The PDK used here is IHP SG13G2 with a modified .lib file: the timing, capacitance and power values were changed, while the .lef, .gds and wire RC files are unchanged. All results below are for the modified .lib, and differ from what the original PDK gives.

### src/rtl/button_led_ctrl_if.sv
// Board-side signal bundle for button_led_ctrl: raw buttons and mode in, LED drive and press pulses out.
interface button_led_ctrl_if #(
  parameter int unsigned NUM_BUT = 2
);
  logic [NUM_BUT-1:0] BUT;
  logic [1:0]         MODE;
  logic [NUM_BUT-1:0] LED;
  logic [NUM_BUT-1:0] PRESS;

  modport master (output BUT, output MODE, input LED, input PRESS);
  modport slave  (input BUT, input MODE, output LED, output PRESS);
endinterface

### src/rtl/button_led_ctrl.sv
// Synchronise/debounce NUM_BUT active-low buttons, combine them (AND/OR/TOGGLE) and drive registered LEDs.
// Optional blinking of lit LEDs when BUTTON_LED_BLINK_EN is defined.
module button_led_ctrl #(
  parameter int unsigned NUM_BUT    = 2,
  parameter int unsigned DEB_CYCLES = 16,
  parameter int unsigned DEB_W      = 16,
  parameter int unsigned BLINK_DIV  = 24
) (
  input  logic               CLK,
  input  logic               RST_N,
  button_led_ctrl_if.slave   btn_if
);

  typedef enum logic [1:0] {
    MODE_AND = 2'b00,
    MODE_OR  = 2'b01,
    MODE_TOG = 2'b10,
    MODE_RSV = 2'b11
  } mode_e;

  if (NUM_BUT < 1 || NUM_BUT > 16 || DEB_CYCLES < 1 || DEB_W < 1 || DEB_W > 31 ||
      (DEB_CYCLES >> DEB_W) != 0 || BLINK_DIV < 1) begin : g_param_err
    $error("button_led_ctrl: illegal parameter combination");
  end

  logic [NUM_BUT-1:0] sync1, sync2;
  logic [NUM_BUT-1:0] stable, stable_d;
  logic [DEB_W-1:0]   cnt [NUM_BUT];
  logic [NUM_BUT-1:0] pe;
  logic [NUM_BUT-1:0] tog, tog_nxt;
  logic [NUM_BUT-1:0] led_nxt, led_out;
  mode_e              mode;

  assign mode = mode_e'(btn_if.MODE);

  always_ff @(posedge CLK or negedge RST_N) begin
    if (!RST_N) begin
      sync1 <= '1;
      sync2 <= '1;
    end else begin
      sync1 <= btn_if.BUT;
      sync2 <= sync1;
    end
  end

  // Any return to the stable level clears the count, so short glitches never reach stable.
  always_ff @(posedge CLK or negedge RST_N) begin
    if (!RST_N) begin
      stable <= '1;
      for (int unsigned i = 0; i < NUM_BUT; i++) cnt[i] <= '0;
    end else begin
      for (int unsigned i = 0; i < NUM_BUT; i++) begin
        if (sync2[i] == stable[i]) begin
          cnt[i] <= '0;
        end else if (cnt[i] == DEB_W'(DEB_CYCLES - 1)) begin
          stable[i] <= sync2[i];
          cnt[i]    <= '0;
        end else begin
          cnt[i] <= cnt[i] + DEB_W'(1);
        end
      end
    end
  end

  always_ff @(posedge CLK or negedge RST_N) begin
    if (!RST_N) stable_d <= '1;
    else        stable_d <= stable;
  end

  assign pe = stable_d & ~stable;

  // Toggle output uses the post-update toggle value so it lands on the same edge as PRESS.
  always_comb begin
    tog_nxt = tog;
    if (mode == MODE_TOG) tog_nxt = tog ^ pe;
    led_nxt = '0;
    unique case (mode)
      MODE_OR:  led_nxt = {NUM_BUT{~&stable}};
      MODE_TOG: led_nxt = tog_nxt;
      default:  led_nxt = {NUM_BUT{~|stable}};
    endcase
  end

`ifdef BUTTON_LED_BLINK_EN
  logic [BLINK_DIV-1:0] blink_cnt;

  always_ff @(posedge CLK or negedge RST_N) begin
    if (!RST_N) blink_cnt <= '0;
    else        blink_cnt <= blink_cnt + BLINK_DIV'(1);
  end

  assign led_out = led_nxt & {NUM_BUT{blink_cnt[BLINK_DIV-1]}};
`else
  assign led_out = led_nxt;
`endif

  always_ff @(posedge CLK or negedge RST_N) begin
    if (!RST_N) begin
      tog          <= '0;
      btn_if.LED   <= '0;
      btn_if.PRESS <= '0;
    end else begin
      tog          <= tog_nxt;
      btn_if.LED   <= led_out;
      btn_if.PRESS <= pe;
    end
  end

endmodule
### src/flat_wrapper.sv
// flat-port wrapper written by rule: the top's interface ports become plain ports
module button_led_ctrl_flat 
#(
  parameter int unsigned NUM_BUT    = 2,
  parameter int unsigned DEB_CYCLES = 16,
  parameter int unsigned DEB_W      = 16,
  parameter int unsigned BLINK_DIV  = 24
)
  (CLK, RST_N, btn_if_BUT, btn_if_MODE, btn_if_LED, btn_if_PRESS);
  button_led_ctrl_if #(.NUM_BUT(NUM_BUT)) btn_if_i ();
  input  logic CLK;
  input  logic RST_N;
  input wire logic [$bits(btn_if_i.BUT)-1:0] btn_if_BUT;
  input wire logic [$bits(btn_if_i.MODE)-1:0] btn_if_MODE;
  output wire logic [$bits(btn_if_i.LED)-1:0] btn_if_LED;
  output wire logic [$bits(btn_if_i.PRESS)-1:0] btn_if_PRESS;
  assign btn_if_i.BUT = btn_if_BUT;
  assign btn_if_i.MODE = btn_if_MODE;
  assign btn_if_LED = btn_if_i.LED;
  assign btn_if_PRESS = btn_if_i.PRESS;
  button_led_ctrl #(.NUM_BUT(NUM_BUT), .DEB_CYCLES(DEB_CYCLES), .DEB_W(DEB_W), .BLINK_DIV(BLINK_DIV)) u_core (.CLK(CLK), .RST_N(RST_N), .btn_if(btn_if_i));
endmodule
### config.mk
export PLATFORM = ihp-sg13g2
export DESIGN_NAME = button_led_ctrl_flat
export DESIGN_NICKNAME = d
export VERILOG_FILES = /design/src/rtl/button_led_ctrl_if.sv /design/src/rtl/button_led_ctrl.sv /design/src/flat_wrapper.sv
export SDC_FILE = /design/constraint.sdc
export NUM_CORES = 1
export LEC_CHECK = 0
export BUFFER_PORTS_ARGS = -buffer_cell sg13g2_buf_2
export CORE_MARGIN = 20
export CORE_UTILIZATION = 45
export DETAILED_ROUTE_END_ITERATION = 7
export LIB_FILES = /design/modified/sg13g2_stdcell_typ_1p20V_25C.lib
export PLACE_DENSITY = 0.65
export SLEW_MARGIN = 20
export SYNTH_ARGS = -nofsm -noshare
export SYNTH_HDL_FRONTEND = slang
export SYNTH_SLANG_ARGS = --single-unit
### constraint.sdc
create_clock -name CLK -period 1.3 [get_ports CLK]
set_clock_uncertainty 0.15 [all_clocks]
set_input_delay 0.325 -clock CLK [delete_from_list [all_inputs] [get_ports CLK]]
set_output_delay 0.325 -clock CLK [all_outputs]
set_load 0.01 [all_outputs]
### ihp-sg13g2_excerpts/config.mk
# Excerpt of ihp-sg13g2/config.mk
# A value set with ?= is a default, which the design's own settings replace.
export DONT_USE_CELLS += \
sg13g2_lgcp_1 \
sg13g2_sighold \
sg13g2_slgcp_1 \
sg13g2_dfrbp_2
export MIN_ROUTING_LAYER    ?= Metal2
export MAX_ROUTING_LAYER    ?= Metal5
### ihp-sg13g2_excerpts/tech.lef
# Excerpt of ihp-sg13g2/lef/sg13g2_tech.lef
LAYER Metal1
  TYPE ROUTING ;
  DIRECTION HORIZONTAL ;
  PITCH 0.42 ;
  WIDTH 0.16 ;
END Metal1
LAYER Metal2
  TYPE ROUTING ;
  DIRECTION VERTICAL ;
  PITCH 0.48 ;
  WIDTH 0.20 ;
END Metal2
LAYER Metal3
  TYPE ROUTING ;
  DIRECTION HORIZONTAL ;
  PITCH 0.42 ;
  WIDTH 0.20 ;
END Metal3
LAYER Metal4
  TYPE ROUTING ;
  DIRECTION VERTICAL ;
  PITCH 0.48 ;
  WIDTH 0.20 ;
END Metal4
LAYER Metal5
  TYPE ROUTING ;
  DIRECTION HORIZONTAL ;
  PITCH 0.42 ;
  WIDTH 0.20 ;
END Metal5
# Excerpt of ihp-sg13g2/lef/sg13g2_stdcell.lef
SITE CoreSite
  CLASS CORE ;
  SIZE 0.48 BY 3.78 ;
END CoreSite
### ihp-sg13g2_excerpts/setRC.tcl
# Excerpt of ihp-sg13g2/setRC.tcl
# kohm/um and pF/um, for estimates until the routed wires are extracted.
set_layer_rc -layer Metal2 -resistance 2.53519E-03 -capacitance 1.69121E-04
set_layer_rc -layer Metal3 -resistance 1.54329E-03 -capacitance 1.82832E-04
set_layer_rc -layer Metal4 -resistance 6.31424E-04 -capacitance 1.66454E-04
set_layer_rc -layer Metal5 -resistance 6.84051E-04 -capacitance 8.57431E-05
set_wire_rc -signal -resistance 2.07259E-03 -capacitance 1.73072E-04
set_wire_rc -clock -resistance 2.48603E-03 -capacitance 1.44812E-04
### ihp-sg13g2_excerpts/modified/cells.lib
/* modified .lib (not the original values) */
/* Excerpt of the modified library that the flow read. Cells: for some kinds of gate, the type with
   the most total area after synthesis (run 1). It also covers part of the worst setup path after
   layout (run 1). Some of that path's arcs have their delay table, with only the index points near
   the path's slews and loads. The other tables are samples, cut to their first index points. Other
   cells, attributes and tables are omitted. */
/* /design/modified/sg13g2_stdcell_typ_1p20V_25C.lib (modified) */
library (sg13g2_stdcell_typ_1p20V_25C) {
  delay_model : table_lookup;
  capacitive_load_unit (1,pf);
  leakage_power_unit : "1pW";
  time_unit : "1ns";
  voltage_unit : "1V";
  nom_voltage : 1.2;
  power_lut_template (POWER_7x7ds1) {
    variable_1 : input_transition_time;
    variable_2 : total_output_net_capacitance;
  }
  lu_table_template (TIMING_DELAY_7x7ds1) {
    variable_1 : input_net_transition;
    variable_2 : total_output_net_capacitance;
  }
  power_lut_template (passive_POWER_7x1ds1) {
    variable_1 : input_transition_time;
  }
  cell (sg13g2_a21oi_1) {
    area : 9.072;
    cell_leakage_power : 145.386;
    pin (Y) {
      direction : "output";
      function : "!((A1*A2)+B1)";
    }
    pin (A1) {
      direction : "input";
      capacitance : 0.00210974;
    }
    pin (A2) {
      direction : "input";
      capacitance : 0.00213464;
    }
    pin (B1) {
      direction : "input";
      capacitance : 0.0020148;
    }
  }
  cell (sg13g2_a21oi_2) {
    area : 14.5152;
    pin (Y) {
      direction : "output";
      function : "!((A1*A2)+B1)";
      timing () {
        related_pin : "A2";
        timing_sense : negative_unate;
        timing_type : combinational;
        cell_rise (TIMING_DELAY_7x7ds1) {
          index_1 ("0.0186, 0.0966");
          index_2 ("0.001, 0.0468");
          values ( \
            "0.0611945, 0.222868", \
            "0.0942583, 0.262627" \
          );
        }
      }
    }
    pin (A1) {
      direction : "input";
      capacitance : 0.00406913;
    }
    pin (A2) {
      direction : "input";
      capacitance : 0.0042562;
    }
    pin (B1) {
      direction : "input";
      capacitance : 0.00394808;
    }
  }
  cell (sg13g2_and4_1) {
    area : 14.5152;
    cell_leakage_power : 265.841;
    pin (X) {
      direction : "output";
      function : "(A*B*C*D)";
      timing () {
        related_pin : "B";
        timing_sense : positive_unate;
        timing_type : combinational;
        cell_rise (TIMING_DELAY_7x7ds1) {
          index_1 ("0.0186, 0.0966, 0.174");
          index_2 ("0.001, 0.0234, 0.039");
          values ( \
            "0.116101, 0.191825, 0.232744", \
            "0.142912, 0.218896, 0.260245", \
            "0.16431, 0.241623, 0.28314" \
          );
        }
      }
    }
    pin (A) {
      direction : "input";
      capacitance : 0.00225128;
    }
    pin (B) {
      direction : "input";
      capacitance : 0.002371;
    }
    pin (C) {
      direction : "input";
      capacitance : 0.00236663;
    }
    pin (D) {
      direction : "input";
      capacitance : 0.00237419;
    }
  }
  cell (sg13g2_buf_1) {
    area : 7.2576;
    cell_leakage_power : 261.451;
    pin (X) {
      direction : "output";
      function : "A";
      timing () {
        related_pin : "A";
        timing_sense : positive_unate;
        timing_type : combinational;
        cell_rise (TIMING_DELAY_7x7ds1) {
          index_1 ("0.0186, 0.0966, 0.174");
          index_2 ("0.001, 0.0234, 0.039");
          values ( \
            "0.0606351, 0.140684, 0.193847", \
            "0.101229, 0.182058, 0.235307", \
            "0.126621, 0.20835, 0.261498" \
          );
        }
      }
    }
    pin (A) {
      direction : "input";
      capacitance : 0.00160701;
    }
  }
  cell (sg13g2_dfrbpq_1) {
    area : 48.9888;
    cell_leakage_power : 658.566;
    pin (Q) {
      direction : "output";
      function : "IQ";
      timing () {
        related_pin : "CLK";
        timing_sense : non_unate;
        timing_type : rising_edge;
        cell_rise (TIMING_DELAY_7x7ds1) {
          index_1 ("0.0186, 0.0966, 0.174");
          index_2 ("0.001, 0.0234");
          values ( \
            "0.112545, 0.15952", \
            "0.139596, 0.186985", \
            "0.158077, 0.20538" \
          );
        }
      }
    }
    pin (CLK) {
      direction : "input";
      capacitance : 0.00246502;
      internal_power () {
        rise_power (passive_POWER_7x1ds1) {
          index_1 ("0.0186, 0.0966");
          values ( \
            "0.0109363, 0.0105539" \
          );
        }
      }
    }
    pin (D) {
      direction : "input";
      capacitance : 0.00126346;
    }
    pin (RESET_B) {
      direction : "input";
      capacitance : 0.00452713;
    }
    ff (IQ,IQN) {
      clear : "RESET_B'";
      clocked_on : "CLK";
      next_state : "D";
    }
  }
  cell (sg13g2_inv_1) {
    area : 5.4432;
    cell_leakage_power : 89.4645;
    pin (Y) {
      direction : "output";
      function : "!(A)";
      timing () {
        related_pin : "A";
        timing_sense : negative_unate;
        timing_type : combinational;
        cell_rise (TIMING_DELAY_7x7ds1) {
          index_1 ("0.0186, 0.0966, 0.174");
          index_2 ("0.001, 0.0234");
          values ( \
            "0.0257059, 0.106121", \
            "0.0497917, 0.159224", \
            "0.0618241, 0.201288" \
          );
        }
      }
    }
    pin (A) {
      direction : "input";
      capacitance : 0.00243733;
    }
  }
  cell (sg13g2_mux2_1) {
    area : 18.144;
    cell_leakage_power : 401.533;
    pin (X) {
      direction : "output";
      function : "(!S*A0)+(S*A1)";
      timing () {
        related_pin : "A0";
        timing_sense : positive_unate;
        timing_type : combinational;
        cell_rise (TIMING_DELAY_7x7ds1) {
          index_1 ("0.0186, 0.0966, 0.174");
          index_2 ("0.001, 0.0234, 0.039");
          values ( \
            "0.0793178, 0.150218, 0.194784", \
            "0.114972, 0.186207, 0.23087", \
            "0.139235, 0.211366, 0.256173" \
          );
        }
      }
    }
    pin (A0) {
      direction : "input";
      capacitance : 0.0020298;
    }
    pin (A1) {
      direction : "input";
      capacitance : 0.00210577;
    }
    pin (S) {
      direction : "input";
      capacitance : 0.00368673;
    }
  }
  cell (sg13g2_nand4_1) {
    area : 10.8864;
    cell_leakage_power : 157.503;
    pin (Y) {
      direction : "output";
      function : "!(A*B*C*D)";
      timing () {
        related_pin : "A";
        timing_sense : negative_unate;
        timing_type : combinational;
        cell_fall (TIMING_DELAY_7x7ds1) {
          index_1 ("0.0966, 0.174, 0.3294");
          index_2 ("0.001, 0.0234, 0.039");
          values ( \
            "0.103272, 0.334181, 0.486657", \
            "0.126112, 0.375404, 0.528839", \
            "0.158801, 0.449902, 0.61097" \
          );
        }
      }
    }
    pin (A) {
      direction : "input";
      capacitance : 0.00198101;
    }
    pin (B) {
      direction : "input";
      capacitance : 0.00207713;
    }
    pin (C) {
      direction : "input";
      capacitance : 0.00209006;
    }
    pin (D) {
      direction : "input";
      capacitance : 0.00206954;
    }
  }
  cell (sg13g2_nor2_1) {
    area : 7.2576;
    cell_leakage_power : 107.801;
    pin (Y) {
      direction : "output";
      function : "!(A+B)";
      timing () {
        related_pin : "A";
        timing_sense : negative_unate;
        timing_type : combinational;
        cell_rise (TIMING_DELAY_7x7ds1) {
          index_1 ("0.0186, 0.0966, 0.174");
          index_2 ("0.001, 0.0234");
          values ( \
            "0.0432063, 0.178105", \
            "0.0675789, 0.210161", \
            "0.080822, 0.238132" \
          );
        }
      }
      internal_power () {
        related_pin : "B";
        rise_power (POWER_7x7ds1) {
          index_1 ("0.0186, 0.0966, 0.174");
          index_2 ("0.001, 0.0234, 0.039");
          values ( \
            "0.00251203, 0.00298187, 0.00298469", \
            "0.00241821, 0.00269703, 0.00273697", \
            "0.0025915, 0.00267215, 0.00269356" \
          );
        }
      }
    }
    pin (A) {
      direction : "input";
      capacitance : 0.00234132;
    }
    pin (B) {
      direction : "input";
      capacitance : 0.00224768;
    }
  }
  cell (sg13g2_o21ai_1) {
    area : 9.072;
    cell_leakage_power : 174.763;
    pin (Y) {
      direction : "output";
      function : "!((A1+A2)*B1)";
      timing () {
        related_pin : "A1";
        timing_sense : negative_unate;
        timing_type : combinational;
        cell_rise (TIMING_DELAY_7x7ds1) {
          index_1 ("0.0186, 0.0966, 0.174");
          index_2 ("0.001, 0.0234");
          values ( \
            "0.0601573, 0.201264", \
            "0.0858135, 0.230429", \
            "0.102496, 0.255389" \
          );
        }
      }
    }
    pin (A1) {
      direction : "input";
      capacitance : 0.0034727;
    }
    pin (A2) {
      direction : "input";
      capacitance : 0.00344082;
    }
    pin (B1) {
      direction : "input";
      capacitance : 0.00330592;
    }
  }
  cell (sg13g2_or3_1) {
    area : 12.7008;
    cell_leakage_power : 147.527;
    pin (X) {
      direction : "output";
      function : "(A+B+C)";
      timing () {
        related_pin : "B";
        timing_sense : positive_unate;
        timing_type : combinational;
        cell_fall (TIMING_DELAY_7x7ds1) {
          index_1 ("0.174, 0.3294");
          index_2 ("0.001, 0.0234");
          values ( \
            "0.143507, 0.205745", \
            "0.169408, 0.234341" \
          );
        }
      }
    }
    pin (A) {
      direction : "input";
      capacitance : 0.00249046;
    }
    pin (B) {
      direction : "input";
      capacitance : 0.00242652;
    }
    pin (C) {
      direction : "input";
      capacitance : 0.00230696;
    }
  }
  cell (sg13g2_xnor2_1) {
    area : 14.5152;
    cell_leakage_power : 457.702;
    pin (Y) {
      direction : "output";
      function : "!(A^B)";
      timing () {
        related_pin : "A";
        timing_sense : non_unate;
        timing_type : combinational;
        cell_rise (TIMING_DELAY_7x7ds1) {
          index_1 ("0.0186, 0.0966, 0.174");
          index_2 ("0.001, 0.0234");
          values ( \
            "0.041885, 0.14354", \
            "0.0630921, 0.168309", \
            "0.0762663, 0.189703" \
          );
        }
      }
      internal_power () {
        related_pin : "B";
        rise_power (POWER_7x7ds1) {
          index_1 ("0.0186, 0.0966");
          index_2 ("0.001, 0.0234");
          values ( \
            "0.00859103, 0.00855533", \
            "0.00822687, 0.00839713" \
          );
        }
      }
    }
    pin (A) {
      direction : "input";
      capacitance : 0.00399147;
    }
    pin (B) {
      direction : "input";
      capacitance : 0.0036127;
    }
  }
}
Results with the modified .lib:
* Use of the excerpt's cells after synthesis (run 1)
** Cells by type
- dfrbpq_1 :: number 46, area of all instances 2253.5 µm²
- xnor2_1 :: number 20, area of all instances 290.3 µm²
- nor2_1 :: number 26, area of all instances 188.7 µm²
- nand4_1 :: number 9, area of all instances 98.0 µm²
- and4_1 :: number 4, area of all instances 58.1 µm²
- inv_1 :: number 10, area of all instances 54.4 µm²
- o21ai_1 :: number 5, area of all instances 45.4 µm²
- a21oi_1 :: number 4, area of all instances 36.3 µm²
- mux2_1 :: number 2, area of all instances 36.3 µm²
- buf_1 :: number 4, area of all instances 29.0 µm²
- or3_1 :: number 2, area of all instances 25.4 µm²
- a21oi_2 :: number 1, area of all instances 14.5 µm²
- other types (13) :: number 60, area of all instances 631.4 µm²
- total :: number 193, area of all instances 3761.2 µm²

* Worst setup path after layout (run 1), arc by arc
Extracted parasitics: loads include the wires, and delays are computed at the effective capacitance, not at the whole load.
** Launch
- Kind :: register -> register
- Launch clock arrival :: 0.2715 ns
** Arcs
- dfrbpq_1 :: timing arc CLK to Q, transitions rise to rise, input wire delay 0.0000 ns, input transition 0.0520 ns, fanout 4, load capacitance 0.0137 pF, cell delay 0.1508 ns
- and4_1 :: timing arc B to X, transitions rise to rise, input wire delay 0.0001 ns, input transition 0.0462 ns, fanout 7, load capacitance 0.0227 pF, cell delay 0.1986 ns
- nand4_1 :: timing arc A to Y, transitions rise to fall, input wire delay 0.0005 ns, input transition 0.1034 ns, fanout 4, load capacitance 0.0168 pF, cell delay 0.2694 ns
- or3_1 :: timing arc B to X, transitions fall to fall, input wire delay 0.0003 ns, input transition 0.2680 ns, fanout 1, load capacitance 0.0044 pF, cell delay 0.1689 ns
- a21oi_2 :: timing arc A2 to Y, transitions fall to rise, input wire delay 0.0000 ns, input transition 0.0340 ns, fanout 1, load capacitance 0.0029 pF, cell delay 0.0744 ns
** At the end point
- Data arrival time :: 1.1346 ns
- Required time :: 1.3303 ns
- Path slack :: 0.1958 ns

Results with the modified .lib:
==> results.md, run 1 <==
- Status: completed
- Antenna violations before repair: 0
- Drc violations: 0
- Setup TNS: 0 ns
- Int Pwr: 2.21 mW
- F_max: around 0.91 GHz
- PwrDens: 608 nW/um^2
- Post-Syn Instances: ~190
- Via count: 1416
- Initial Util: 0.474
- Worst Path Required: approximately 1.3 ns
- CP cell instances: and4_1 -> nand4_1 -> or3_1 -> a21oi_2
- GRT Util Overall: 0.0443
- CTS Root Cell: buf_4
- Multi-input logic area: 1400 um^2
- Synth top area cells: dfrbpq_1, xnor2_1, nor2_1
- GR Util Metal3: 0.0750
- H-tree depth: 3
- Max-fanout violation count: 0
- GRT busiest layer: Metal2
- WL final: 4.98 mm
- WL per Instance: 21.7 um
- TritonCTS clock tree: done
- GRT overflow: 0
- Reg clk slew, reported paths: 0.05 ns
- Crit Path Max Fanout: 7
- Pin slew with the least headroom to its limit: 0.304 ns
- Critical path's slowest cell: nand4_1
- CTS Buf Count: 9
- DR iter-0 viols: 41
- Maxcap violations: 0
- Clock latency on the worst-skew pair: between 0.2 and 0.3 ns
- CTS sink count: 46
- Final nets: ~240
- Top Ports: 10
- First-pass GRT wire length: 8.63 mm
- CP max stage delay: 0.27 ns
- Sequential area share after synthesis: 0.599
- Post-synth net total: 199
- YS warnings: 1
- Final worst-path cycle share: 0.849
- HPWL after DPL: 3.69 mm
- Comb power frac: 0.025
- Fin. max-slew vios: 0
- Synth top area share: 0.599
- Die ar.: between 15000 and 20000 um^2
- Chip height: 131 um
- Worst VDD drop: 4.39 mV
- Standard-cell rows: 23
- CP Class: reg -> reg
- Area delta synth->final: 10.2%
- Core area: roughly 7900 um^2
- Diodes inserted: 0
- Fillers: about 430
- Core Util, Final: 0.523
- Critical Path Source Type: flop
- Critical path arrival: 1.13 ns
- Placer Congestion: 0.477
- Max-slew headroom: 0.879
- Top post-synthesis cells by count: dfrbpq_1, nor2_1, xnor2_1, nand2_1
- Sequential share of power: 0.760
- Yosys reg bits: 46
- DRT antenna net count: 0
- Share of post-route cells with drive strength above 1: 0.109
- Reg area: 2250 um^2
- Largest area contributor in the netlist: dfrbpq_1
- CP endpoint kind: flop
- Sw frac: 0.123
- Switch Pwr: between 0.3 and 0.4 mW
- First drt pass iteration count: 4
- Vias per cell: 6.18
- Hold/Removal Path Class: reg -> reg
- Fin. Hold Viols: 0
- Port buffer count: 9
- Post-synth cell types: 25
- Most common cell in the synthesized netlist: dfrbpq_1
- Metal2 usage: 0.105
- Dominant synthesized flop cell: dfrbpq_1
- CTS Buffer Depth: 2
- Largest net degree at the start of global routing: 9
- Tmin final: about 1.1 ns
- GR Layer Usage Metal4: 0.00108
- P_leak: between 500 and 600 nW
- Clock Power Share: 0.216
- RSZ-0062 raised after global routing: no
- Chip Width: 131 um
- Mapped Area: 3760 um^2
- Synthesized area per cell: 19.5 um^2
- Vias in the first global route: 1518
- Tap Cells: 0
- Final Setup Violations: 0
## kinds of logic (layout without fill, tap and decap cells)
group	after synthesis	after routing	share of synthesized area
XOR/XNOR	31	31	0.120
AND/OR/NAND/NOR	86	86	0.208
AO/OA/AOI/OAI	13	13	0.0352
multiplexers	2	2	0.00965
flip-flops	46	46	0.599
buffers and inverters	15	51	0.0285
## state kept, by name, indices dropped and copies added (netlist names)
name                 count
u_core.stable_d          2
u_core.sync1             2
u_core.btn_if.LED        2
u_core.sync2             2
u_core.tog               2
u_core.btn_if.PRESS      2
u_core.cnt              32
u_core.stable            2
## power by group through the flow
stage	combinational, mW	sequential, mW	clock, mW
floorplan	0.0230	1.94	0
global placement	0.0544	1.94	0
detailed placement	0.0565	1.94	0
CTS	0.0604	1.91	0.563
global route	0.0697	1.91	0.610
finish	0.0619	1.91	0.544
## what timing repair did
item / 4_1_cts / 5_1_grt
resized for setup: 0 / 0
endpoints found under the hold margin: 2 / 2
setup buffers: 0 / 0
hold buffers: 2 / 2
## area by class of cell
class / instances / share of cell area
repair buffers: 30 / 0.0665
inverters: 10 / 0.0131
multi-input cells: 132 / 0.338
flip-flops and latches: 46 / 0.544
clock buffers: 11 / 0.0385
## layer usage
| layer | routed length [um] | vias up |
|---|---|---|
| Metal2 | 2570 | 626 |
| Metal5 | 0 | - |
| Metal1 | - | 770 |
| Metal4 | 77 | 0 |
| Metal3 | 2330 | 20 |
## path summary, 6_finish.rpt
path                                  start                  to  cells past startpoint  slack [ns]
min in group asynchronous             RST_N     u_core.sync1[0]                      1        0.11
max                           u_core.cnt[1]      u_core.cnt[15]                      4        0.20
min                        u_core.stable[0]  u_core.stable_d[0]                      0        0.02
min reg2reg                u_core.stable[0]  u_core.stable_d[0]                      0        0.02
max reg2reg                   u_core.cnt[1]      u_core.cnt[15]                      4        0.20
max in group asynchronous             RST_N      u_core.cnt[30]                      3        0.47
## critical path, delay by kind of cell (launching register included)
kind	cells	cell delay, ns
and+or+nand+nor	3	0.64
DFF	1	0.15
AOI/OAI and AO/OA	1	0.07
## stage by stage
stage	setup WS (ns)	cell area [um^2]	std cells	hold slack, ns	total power, mW
6_report	0.196	4140	229	0.0248	2.52
5_1_grt	0.117	4140	229	0.0359	2.59
4_1_cts	0.204	4110	227	0.00125	2.54
3_5_place_dp	0.171	3920	214	-0.0187	2.00
3_3_place_gp	0.196	3920	214	-0.0185	2.00
2_1_floorplan	0.298	3760	193	-0.0192	1.96
## cell usage in the layout, fill, tap and decap left out, types with 2 or more instances in the layout
master,netlist,routed
a21o_1,2,2
a21oi_1,4,4
and2_1,2,2
and4_1,4,4
buf_1,4,14
buf_2,0,12
buf_4,0,11
dfrbpq_1,46,46
dlygate4sd3_1,0,4
inv_1,10,10
mux2_1,2,2
nand2_1,12,12
nand3_1,8,8
nand4_1,9,9
nor2_1,26,26
nor2b_1,4,4
nor3_1,5,5
nor4_1,11,11
o21ai_1,5,5
or3_1,2,2
xnor2_1,20,20
xor2_1,11,11
(Power assumes the default switching activity.)
==> inputs of run 2 (changes only) <==
- clock period: 1.3 -> 1.1 ns (I/O delays scaled with it)
Results with the modified .lib:
==> results.md, run 2 (synthesis results as in run 1) <==
- GRT Util Overall: 0.0429
- Standard-cell rows: 23
- Pin slew with the least headroom to its limit: about 0.27 ns
- Metal3 wire length: 2.28 mm
- PwrDens: 706 nW/um^2
- Most frequent cells in the layout: dfrbpq_1, nor2_1, xnor2_1, buf_1, buf_2
- Status: finished, violations left
- Reg2reg end: u_core.cnt[15]
- Worst-case reg-to-reg path depth: 5
- Fillers: approximately 450
- Failing checks: setup timing
- Critical path arrival: between 1 and 1.5 ns
- WHS: 0.000219 ns
- Crit. Startpoint: u_core.cnt[3]
- Vias per cell: approximately 6.2
- Port buffer count: 9
- Final worst-path cycle share: 1.01
- Metal4 WL: 51 um
- Hold/Removal Path Class: reg -> reg
- Final nets: 238
- Fin. max-slew vios: 0
- Worst r2r src: u_core.cnt[3]
- CTS Buf Count: 9
- Placer Congestion: 0.474
- P_leak: approximately 580 nW
- Initial Util: 0.474
- Critical Path Source Type: flop
- Reg clk slew, reported paths: about 0.050 ns
- R2R Setup Slk: -0.01 ns
- Via count: 1438
- Worst path depth: 5
- Crit path to: u_core.cnt[15]
- Maxcap violations: 0
- GRT overflow: 0
- CTS Root Cell: buf_4
- Max reg flops: 32
- Most common cell after layout, fill and taps aside: dfrbpq_1
- DRT Metal2 WL: about 2.8 mm
- DRT antenna net count: 0
- Vias in the first global route: 1455
- CTS sink count: 46
- Crit Path Max Fanout: 5
- CTS Buffer Depth: 2
- Diodes inserted: 0
- Antenna violations before repair: 0
- First drt pass iteration count: 4
- DR iter-0 viols: 87
- Worst hold start: u_core.sync1[1]
- CP endpoint kind: flop
- HPWL after DPL: 3.81 mm
- RSZ-0062 raised after global routing: yes
- Worst VDD drop: 6.21 mV
- Tap Cells: 0
- Drc violations: 0
- Die ar.: 17300 um^2
- Buf+Inv Stages, Crit Path: 1
- Fin. Hold Viols: 0
- Clock latency on the worst-skew pair: 0.27 ns
- Share of post-route cells with drive strength above 1: 0.142
- Final worst slack: -0.0113 ns
- Total power: 2.97 mW
- Top layer in use: Metal4
- H-tree depth: 3
- Max-fanout violation count: 0
- Max-slew headroom: 0.892
- Largest net degree at the start of global routing: 9
- Chip Width: 131 um
- CP Class: reg -> reg
- CP max stage delay: 0.20 ns
- Final Setup Violations: 1
- CP cell instances: and4_2 -> nand4_1 -> buf_2 -> or3_1 -> a21oi_2
- TritonCTS clock tree: done
- Critical path's slowest cell: and4_2
- Area delta synth->final: 11.9%
- Largest Register: u_core.cnt
- Worst Path Required: ~1.1 ns
- Core area: 7930 um^2
- WL final: 5.13 mm
- First-pass GRT wire length: about 8.4 mm
- Family with the most delay on the worst path: simple AND/OR/NAND/NOR gates
- Chip height: around 130 um
- Tmin final: 1.11 ns
- Top Ports: 10
- WL per Instance: between 20 and 25 um
- F_max: between 0.8 and 0.9 GHz
- Hold Crit Depth: 0
-- run 2: cell types whose count changed in the layout (fill, tap and decap cells not counted) --
cell,before,now
buf_1,14,16
and4_2,0,2
nor4_2,0,4
and4_1,4,2
nor4_1,11,7
buf_2,12,14
dlygate4sd3_1,4,3
-- run 2: metal layers --
layer   GRT usage  up-vias
Metal1          -      774
Metal2      0.110      643
Metal3     0.0666       21
Metal4   0.000271        0
Metal5          0        -
-- run 2: layout make-up --
type	instances	area, um^2	area share
sequential	46	2250	0.536
multi-input combinational	132	1450	0.344
timing repair buffer	33	292	0.0694
clock buffer	11	160	0.0379
inverter	10	54.4	0.0129
-- run 2: how the worst min path moves through the flow --
stage                            to  slack, ns
floorplan           u_core.sync2[0]      -0.02
global route        u_core.sync2[1]      0.007
CTS                 u_core.sync2[1]      0.005
detailed placement  u_core.sync2[0]      -0.02
finish              u_core.sync2[1]     0.0002
global placement    u_core.sync2[0]      -0.02
-- run 2: through the flow --
stage               std cells  utilization  area, um^2  setup WS (ns)  TNS [ns]
CTS                       231        0.523        4150        0.00700         0
global placement          217        0.497        3940         0.0594         0
finish                    232        0.531        4210        -0.0113   -0.0113
floorplan                 193            -        3760         0.0979         0
detailed placement        217        0.497        3940       -0.00968  -0.00968
global route              232        0.531        4210        -0.0390    -0.123
-- run 2: what timing repair did --
action                                  4_1_cts  5_1_grt
endpoints found under the setup margin        1       11
pin swaps                                     0        3
setup buffers                                 0        1
hold endpoints to repair                      3        0
hold buffers                                  3        0
gates resized for setup                       1        8
-- run 2: where the power goes --
group	total [mW]	switching, mW	internal [mW]
registers	2.26	0.0103	2.25
logic	0.0742	0.0407	0.0334
clock network	0.635	0.307	0.327
total	2.97	0.358	2.61
==> inputs of run 3 (changes only) <==
- PLACE_DENSITY: 0.65 -> 0.67
- clock period: 1.1 -> 0.9 ns (I/O delays scaled with it)
Results with the modified .lib:
==> results.md, run 3 (synthesis results as in run 1) <==
- Fin. Hold Viols: 0
- Max-slew headroom: 0.908
- Largest net degree at the start of global routing: 9
- Max reg flops: 32
- Hold/Removal Path Class: reg -> reg
- Final nets: 292
- Tmin final: 1.02 ns
- Via count: 1552
- Chip Width: 131 um
- Tap Cells: 0
- Dpl ws: -0.133 ns
- WHS: 0.0266 ns
- RSZ-0062 raised after global routing: yes
- Post-route cell area: 4800 um^2
- CP endpoint kind: flop
- Worst Path Required: 0.92 ns
- Failing checks: setup timing
- First drt pass iteration count: 4
- Core area: between 7000 and 8000 um^2
- First-pass GRT wire length: about 9.5 mm
- CTS Buffer Depth: 2
- WL per Instance: 19.9 um
- Worst VDD drop: 5.39 mV
- Antenna violations before repair: 0
- Area delta synth->final: 27.5%
- DRT antenna net count: 0
- Reg area: 2270 um^2
- Final worst-path cycle share: 1.13
- Clock latency on the worst-skew pair: 0.26 ns
- Port buffer count: 9
- TritonCTS clock tree: done
- Die ar.: 17300 um^2
- Most frequent cells in the layout: buf_1, dfrbpq_1, nor2_1, xnor2_1, buf_2
- PwrDens: 763 nW/um^2
- Largest Register: u_core.cnt
- Reg clk slew, reported paths: approximately 0.050 ns
- CP Class: reg -> reg
- WL final: between 5 and 6 mm
- Diodes inserted: 0
- Maxcap violations: 0
- Most common cell after layout, fill and taps aside: buf_1
- GRT Util Overall: 0.0473
- DR iter-0 viols: 59
- Fillers: 397
- Max-fanout violation count: 0
- Critical path arrival: 1.04 ns
- Drc violations: 0
- GRT overflow: 0
- P_leak: roughly 510 nW
- Cell area after placement: around 4300 um^2
- Chip height: 131 um
- CTS Buf Count: 9
- Multi-input logic area: around 1500 um^2
- CTS Root Cell: buf_4
- H-tree depth: 3
- Initial Util: 0.474
- Final Setup Violations: 25
- Standard-cell rows: 23
- HPWL after DPL: 3.99 mm
- Status: finished, violations left
- Top Ports: 10
- Pin slew with the least headroom to its limit: 0.231 ns
- Crit Path Max Fanout: 6
- Critical Path Source Type: flop
- F_max: 0.979 GHz
- Final worst slack: -0.121 ns
- Vias in the first global route: 1699
- Fin. max-slew vios: 0
- Share of post-route cells with drive strength above 1: 0.220
- CTS sink count: 46
- Placer Congestion: about 0.47
- Vias per cell: 5.43
## run 3: cell types whose count changed in the layout (fill, tap and decap cells not counted), sizes merged
cell	before	now
dlygate4sd3	3	4
buf	41	94
## run 3: layer usage
layer | GRT usage | up-vias | wire, um
Metal5 | 0 | - | 0
Metal4 | 0 | 0 | 74
Metal3 | 0.0721 | 15 | 2380
Metal2 | 0.124 | 660 | 3250
Metal1 | - | 877 | -
## run 3: final cells by class
| type | count | area share |
|---|---|---|
| Inverter | 10 | 0.0114 |
| Multi-Input combinational cell | 132 | 0.318 |
| Clock buffer | 11 | 0.0333 |
| Sequential cell | 46 | 0.473 |
| Timing Repair Buffer | 87 | 0.165 |
## run 3: what timing repair did
action                     4_1_cts  5_1_grt
hold endpoints to repair         4        0
setup buffers                    7        5
cloned                           0        0
pin swaps                       22        7
setup endpoints to repair       25       28
hold buffers                     4        0
gates resized for setup         27        9
## run 3: path summary, 6_finish.rpt
check / startpoint / endpoint / slack (ns) / cells past startpoint
min reg2reg: u_core.stable[0] / u_core.stable_d[0] / 0.03 / 0
max reg2reg: u_core.cnt[3] / u_core.stable[1] / -0.12 / 4
min in group asynchronous: RST_N / u_core.cnt[3] / 0.22 / 2
max: u_core.cnt[3] / u_core.stable[1] / -0.12 / 4
max in group asynchronous: RST_N / u_core.cnt[29] / 0.26 / 2
min: u_core.stable[0] / u_core.stable_d[0] / 0.03 / 0
## run 3: worst max-delay path, cell delays in order, from the launching register on
cell and delay (ns):
dfrbpq_1 0.14, and4_2 0.19, buf_2 0.13, nand4_1 0.15, mux2_1 0.17
## run 3: per-stage QoR
stage | util | setup TNS (ns) | instances | power [mW]
final | 0.605 | -1.51 | 286 | 3.66
after global routing | 0.605 | -2.96 | 286 | 3.77
after CTS | 0.597 | -1.43 | 283 | 3.69
after detailed placement | 0.544 | -2.20 | 261 | 2.90
after global placement | 0.544 | -1.11 | 261 | 2.90
after floorplan | - | -0.336 | 193 | 2.84
## run 3: where the power goes
part / internal, mW / total [mW] / switching [mW]
clock: 0.401 / 0.774 / 0.373
combinational: 0.0623 / 0.124 / 0.0614
sequential: 2.75 / 2.76 / 0.00890
